## src/rtl/wb_arbiter.sv

```systemverilog
// Write-back arbiter: merges core writes and a FIFO of load returns onto one registered register-file write port.
// Optional macro WB_STARVE_EN adds a starvation counter that forces a load drain after STARVE_LIMIT core grants.
module wb_arbiter #(
  parameter int LD_DEPTH     = 2,
  parameter int STARVE_LIMIT = 4
) (
  input  logic        clk,
  input  logic        rst_n,
  input  logic        core_wr_en,
  input  logic [4:0]  core_rd,
  input  logic [1:0]  core_sel,
  input  logic [31:0] alu_out,
  input  logic [31:0] pc_o,
  input  logic [31:0] lui_imme,
  input  logic        ld_valid,
  input  logic [4:0]  ld_rd,
  input  logic [31:0] ld_data,
  output logic        ld_ready,
  output logic        core_stall,
  output logic        rf_we,
  output logic [4:0]  rf_waddr,
  output logic [31:0] rf_wdata
);
  localparam int PW = $clog2(LD_DEPTH);
  localparam int CW = $clog2(LD_DEPTH + 1);

  if (LD_DEPTH < 2 || (LD_DEPTH & (LD_DEPTH - 1)) != 0 || STARVE_LIMIT < 1) begin : g_param_check
    $error("wb_arbiter: LD_DEPTH must be a power of two >= 2 and STARVE_LIMIT >= 1");
  end

  logic [4:0]    buf_rd   [LD_DEPTH];
  logic [31:0]   buf_data [LD_DEPTH];
  logic [PW-1:0] wr_ptr, rd_ptr;
  logic [CW-1:0] count;
  logic          full, empty, drain, push, pop, core_grant;
  logic [31:0]   core_data;

  assign full       = (count == CW'(LD_DEPTH));
  assign empty      = (count == '0);
  assign ld_ready   = rst_n & ~full;
  assign core_stall = rst_n & core_wr_en & (full | drain);
  assign core_grant = core_wr_en & ~core_stall;
  assign pop        = rst_n & ~empty & ~core_grant;
  assign push       = ld_valid & ld_ready;

  always_comb begin
    core_data = alu_out;
    case (core_sel)
      2'b01:   core_data = pc_o + 32'd4;
      2'b10:   core_data = lui_imme;
      default: core_data = alu_out;
    endcase
  end

  // Storage carries no reset; occupancy and pointers alone define validity.
  always_ff @(posedge clk) begin
    if (push) begin
      buf_rd[wr_ptr]   <= ld_rd;
      buf_data[wr_ptr] <= ld_data;
    end
  end

  always_ff @(posedge clk) begin
    if (!rst_n) begin
      wr_ptr <= '0;
      rd_ptr <= '0;
      count  <= '0;
    end else begin
      if (push) wr_ptr <= wr_ptr + 1'b1;
      if (pop)  rd_ptr <= rd_ptr + 1'b1;
      count <= count + CW'(push) - CW'(pop);
    end
  end

  always_ff @(posedge clk) begin
    if (!rst_n) begin
      rf_we    <= 1'b0;
      rf_waddr <= '0;
      rf_wdata <= '0;
    end else if (core_grant) begin
      rf_we    <= (core_rd != 5'd0);
      rf_waddr <= core_rd;
      rf_wdata <= core_data;
    end else if (pop) begin
      rf_we    <= (buf_rd[rd_ptr] != 5'd0);
      rf_waddr <= buf_rd[rd_ptr];
      rf_wdata <= buf_data[rd_ptr];
    end else begin
      rf_we    <= 1'b0;
    end
  end

`ifdef WB_STARVE_EN
  localparam int SW = $clog2(STARVE_LIMIT + 1);
  typedef enum logic {ST_CORE, ST_DRAIN} state_t;
  state_t        state, state_nxt;
  logic [SW-1:0] starve_cnt, starve_cnt_nxt;

  always_ff @(posedge clk) begin
    if (!rst_n) begin
      state      <= ST_CORE;
      starve_cnt <= '0;
    end else begin
      state      <= state_nxt;
      starve_cnt <= starve_cnt_nxt;
    end
  end

  // The limit is checked on the next count so DRAIN lines up with the counter reaching it.
  always_comb begin
    state_nxt      = state;
    starve_cnt_nxt = starve_cnt;
    if (pop || empty)
      starve_cnt_nxt = '0;
    else if (core_grant)
      starve_cnt_nxt = starve_cnt + 1'b1;
    case (state)
      ST_CORE:  if (starve_cnt_nxt == SW'(STARVE_LIMIT)) state_nxt = ST_DRAIN;
      ST_DRAIN: if (pop) state_nxt = ST_CORE;
      default:  state_nxt = ST_CORE;
    endcase
  end

  assign drain = (state == ST_DRAIN);
`else
  assign drain = 1'b0;
`endif
endmodule

```

## config.mk

```make
export PLATFORM = ihp-sg13g2
export DESIGN_NAME = wb_arbiter
export DESIGN_NICKNAME = d
export VERILOG_FILES = /design/src/rtl/wb_arbiter.sv
export SDC_FILE = /design/constraint.sdc
export NUM_CORES = 1
export LEC_CHECK = 0
export ABC_AREA = 1
export BUFFER_PORTS_ARGS = -buffer_cell sg13g2_buf_4
export CORE_MARGIN = 20
export CORE_UTILIZATION = 58
export CTS_BUF_LIST = sg13g2_buf_16
export DETAILED_ROUTE_END_ITERATION = 16
export PLACE_DENSITY = 0.88
export SKIP_CTS_REPAIR_TIMING = 1
export SYNTH_ARGS = -nofsm -noshare
export SYNTH_HDL_FRONTEND = slang
export SYNTH_SLANG_ARGS = --single-unit
export TNS_END_PERCENT = 5
```

## constraint.sdc

```tcl
create_clock -name clk -period 7.1 [get_ports clk]
set_input_delay 1.42 -clock clk [delete_from_list [all_inputs] [get_ports clk]]
set_output_delay 1.42 -clock clk [all_outputs]
set_load 0.02 [all_outputs]
```

==> impl_metrics.csv <==
group,metric,value,unit
outcome,violations,"fanout limit",
synth,syn_avg_cell_area,15.3,sq um
timing,hold_viol,0,
run,maxCapViolations,0,
floorplanning,die-area,32200,sq um
timing,rsz0062_at_grt,"no",
timing,drv_fanout,1,
floorplanning,core_area,18900,sq um
worst_setup_path,crit_path_end_kind,"flip-flop",
timing,fin_ws,3.25,ns
timing,finalSetupTns,0,ns
timing,clock.fmax,260,MHz
synth,synth_area_leader_cell,"dfrbpq_1",
synth,ys_ff_latch,117,
floorplanning,start_util,0.595,
grt,grt_max_degree,17,
timing,fin_crit,3.85,ns
layout,area_delta_synth_final,52.0,%
routing,drt_iter0_drc,690,
clock_tree,clk_pin_slew,0.02,ns
timing,max_slew_margin,0.828,
worst_setup_path,startpoint_type,"primary input",
synth,synth_warnings,1,
routing,drtPass1Iterations,5,
power_and_ir_drop,ir_drop,2470,uV
layout,drive_gt1_frac,0.218,
worst_setup_path,cp_data_arrival_time,3.99,ns
floorplanning,num_tap_cells,0,
placement,dp_hpwl,22800,microns
clock_tree,cts_tree,"done",
floorplanning,die_height,179,microns
routing,routedWlPerCell,33.1,microns
routing,ant_nets,0,
timing,post-route-period-util,0.543,
layout,fin_util,0.905,
worst_setup_path,required,7.24,ns
clock_tree,clock_sinks,117,
clock_tree,cts_buffers,49,
layout,final_nets,1243,
placement,place_ws,3.34,ns
timing,setup_viol,0,
synth,synthTopCellsByCount,"139 x o21ai_1, 117 x dfrbpq_1, 117 x nand2_1",
placement,port_buffers,183,
grt,grt_pass1_wl,53300,microns
synth,ys_top_cells_by_area,"dfrbpq_1 51%, o21ai_1 11%, nand2_1 7.5%",
hold_path,hold_path_class,"flip-flop to flip-flop",
floorplanning,rows,36,
power_and_ir_drop,leakagePower,301,nW
synth,synth_ff_type,"dfrbpq_1",
routing,drcViolationCount,0,
grt,grt_antenna_before_repair,0,
synth,synth_area,11300,sq um
floorplanning,num_io_pins,184,
outcome,status,"finished with violations",
worst_setup_path,crit_type,"primary input to flip-flop",
timing,tightest_slew,0.431,ns
timing,fin_skew,0.0134,ns
placement,globalplace.congestion,0.497,
clock_tree,clockBufferDepth,3,
synth,synth_top_area_frac,0.508,
clock_tree,insertion_delay,0.29,ns
grt,grt_util_all_layers,0.152,
synth,syn-instance-count,737,
synth,yosysMostFrequentCell,"o21ai_1",
worst_setup_path,crit_fanout,6,
routing,post_drt_via_cell_ratio,6.39,
clock_tree,clock-root-buffer,"buf_16",
layout,n_antenna_cell,0,
synth,synth_cell_types,25,
routing,num_vias,7076,
clock_tree,htree_levels,5,
routing,routed_wl,36700,microns
synth,seq_area_frac_synth,0.508,
floorplanning,die_w,179,microns
power_and_ir_drop,pwr_density_cell,171,nW/um^2
grt,grt-ovfl-total,0,
timing,slew_violations,0,
grt,grt_pass1_vias,6824,
worst paths after layout:
path,slack (ns),endpoint,startpoint,cells after the start
max reg2reg,4.71,buf_data[1][18]$_DFFE_PP_,count[0]$_SDFF_PN0_,9
max,3.25,rf_wdata[30]$_SDFFE_PN0P_,pc_o[3],15
min,0.30,rd_ptr$_SDFFE_PN0P_,rd_ptr$_SDFFE_PN0P_,1
min reg2reg,0.30,rd_ptr$_SDFFE_PN0P_,rd_ptr$_SDFFE_PN0P_,1
cells by family after synthesis:
| logic type | Yosys count | share of synthesized area |
|---|---|---|
| AND/OR/NAND/NOR | 238 | 0.174 |
| AO/OA/AOI/OAI | 224 | 0.187 |
| flip-flops | 117 | 0.508 |
| buffers and inverters | 116 | 0.0641 |
| multiplexers | 40 | 0.0644 |
| XOR/XNOR | 1 | 0.00129 |
| other | 1 | 0.000644 |
layout make-up:
type	instances	area, sq um
Inverter	67	365
Multi-Input combinational cell	503	4810
Fill cell	518	1800
Timing Repair Buffer	244	3100
Tie cell	117	849
Clock buffer	49	2220
Sequential cell	117	5730
Clock inverter	11	59.9
per-layer routing:
metal   up-vias  GRT usage  wire length (microns)
Metal1     3230          -                      -
Metal2     3333      0.402                  18200
Metal3      509      0.216                  14800
Metal4        4     0.0134                   3610
Metal5        -          0                     10
through the flow:
step / hold WS (ns) / cell area, sq um / power [mW] / instances
global route: 0.315 / 17100 / 2.99 / 1108
floorplan: 0.263 / 12100 / 1.35 / 853
CTS: 0.295 / 17100 / 2.90 / 1108
finish: 0.299 / 17100 / 2.92 / 1108
global placement: 0.276 / 14900 / 1.50 / 1048
detailed placement: 0.271 / 14900 / 1.52 / 1048
sequential cells by signal (all words and copies together), names as in the netlist, named ones only:
name,cells
buf_data,64
buf_rd,10
count,2
rd_ptr,1
rf_waddr,5
rf_wdata,32
rf_we,1
wr_ptr,1
layout by cell type, fill, tap and decap left out, drive strengths merged:
master,synthesis,routed
and2,1,1
a221oi,7,7
tiehi,1,117
nand3,45,45
a22oi,17,17
nand4,10,10
nor3,6,6
mux2,40,40
nand2,119,119
o21ai,139,139
buf,49,293
xnor2,1,1
nand2b,24,24
or4,1,1
nor2b,3,3
inv,67,78
and3,1,1
a21oi,61,61
nor2,28,28
dfrbpq,117,117
report_power, final:
group / total [mW] / internal (mW) / switching [mW]
clock: 1.36 / 1.00 / 0.354
combinational: 0.403 / 0.170 / 0.233
sequential: 1.16 / 1.10 / 0.0611
total: 2.92 / 2.28 / 0.648
worst max-delay path, stage by stage:
cell and delay [ns]:
buf_4 0.08, nand3_1 0.24, nor3_2 0.23, nand4_1 0.30, nor3_2 0.21, nand4_1 0.29
nor3_2 0.18, nand4_1 0.30, nor3_2 0.25, nand2_1 0.13, nand2b_1 0.06, nand3_1 0.08
nand2_1 0.05, o21ai_1 0.07, a21oi_1 0.10
(Power assumes the default switching activity.)
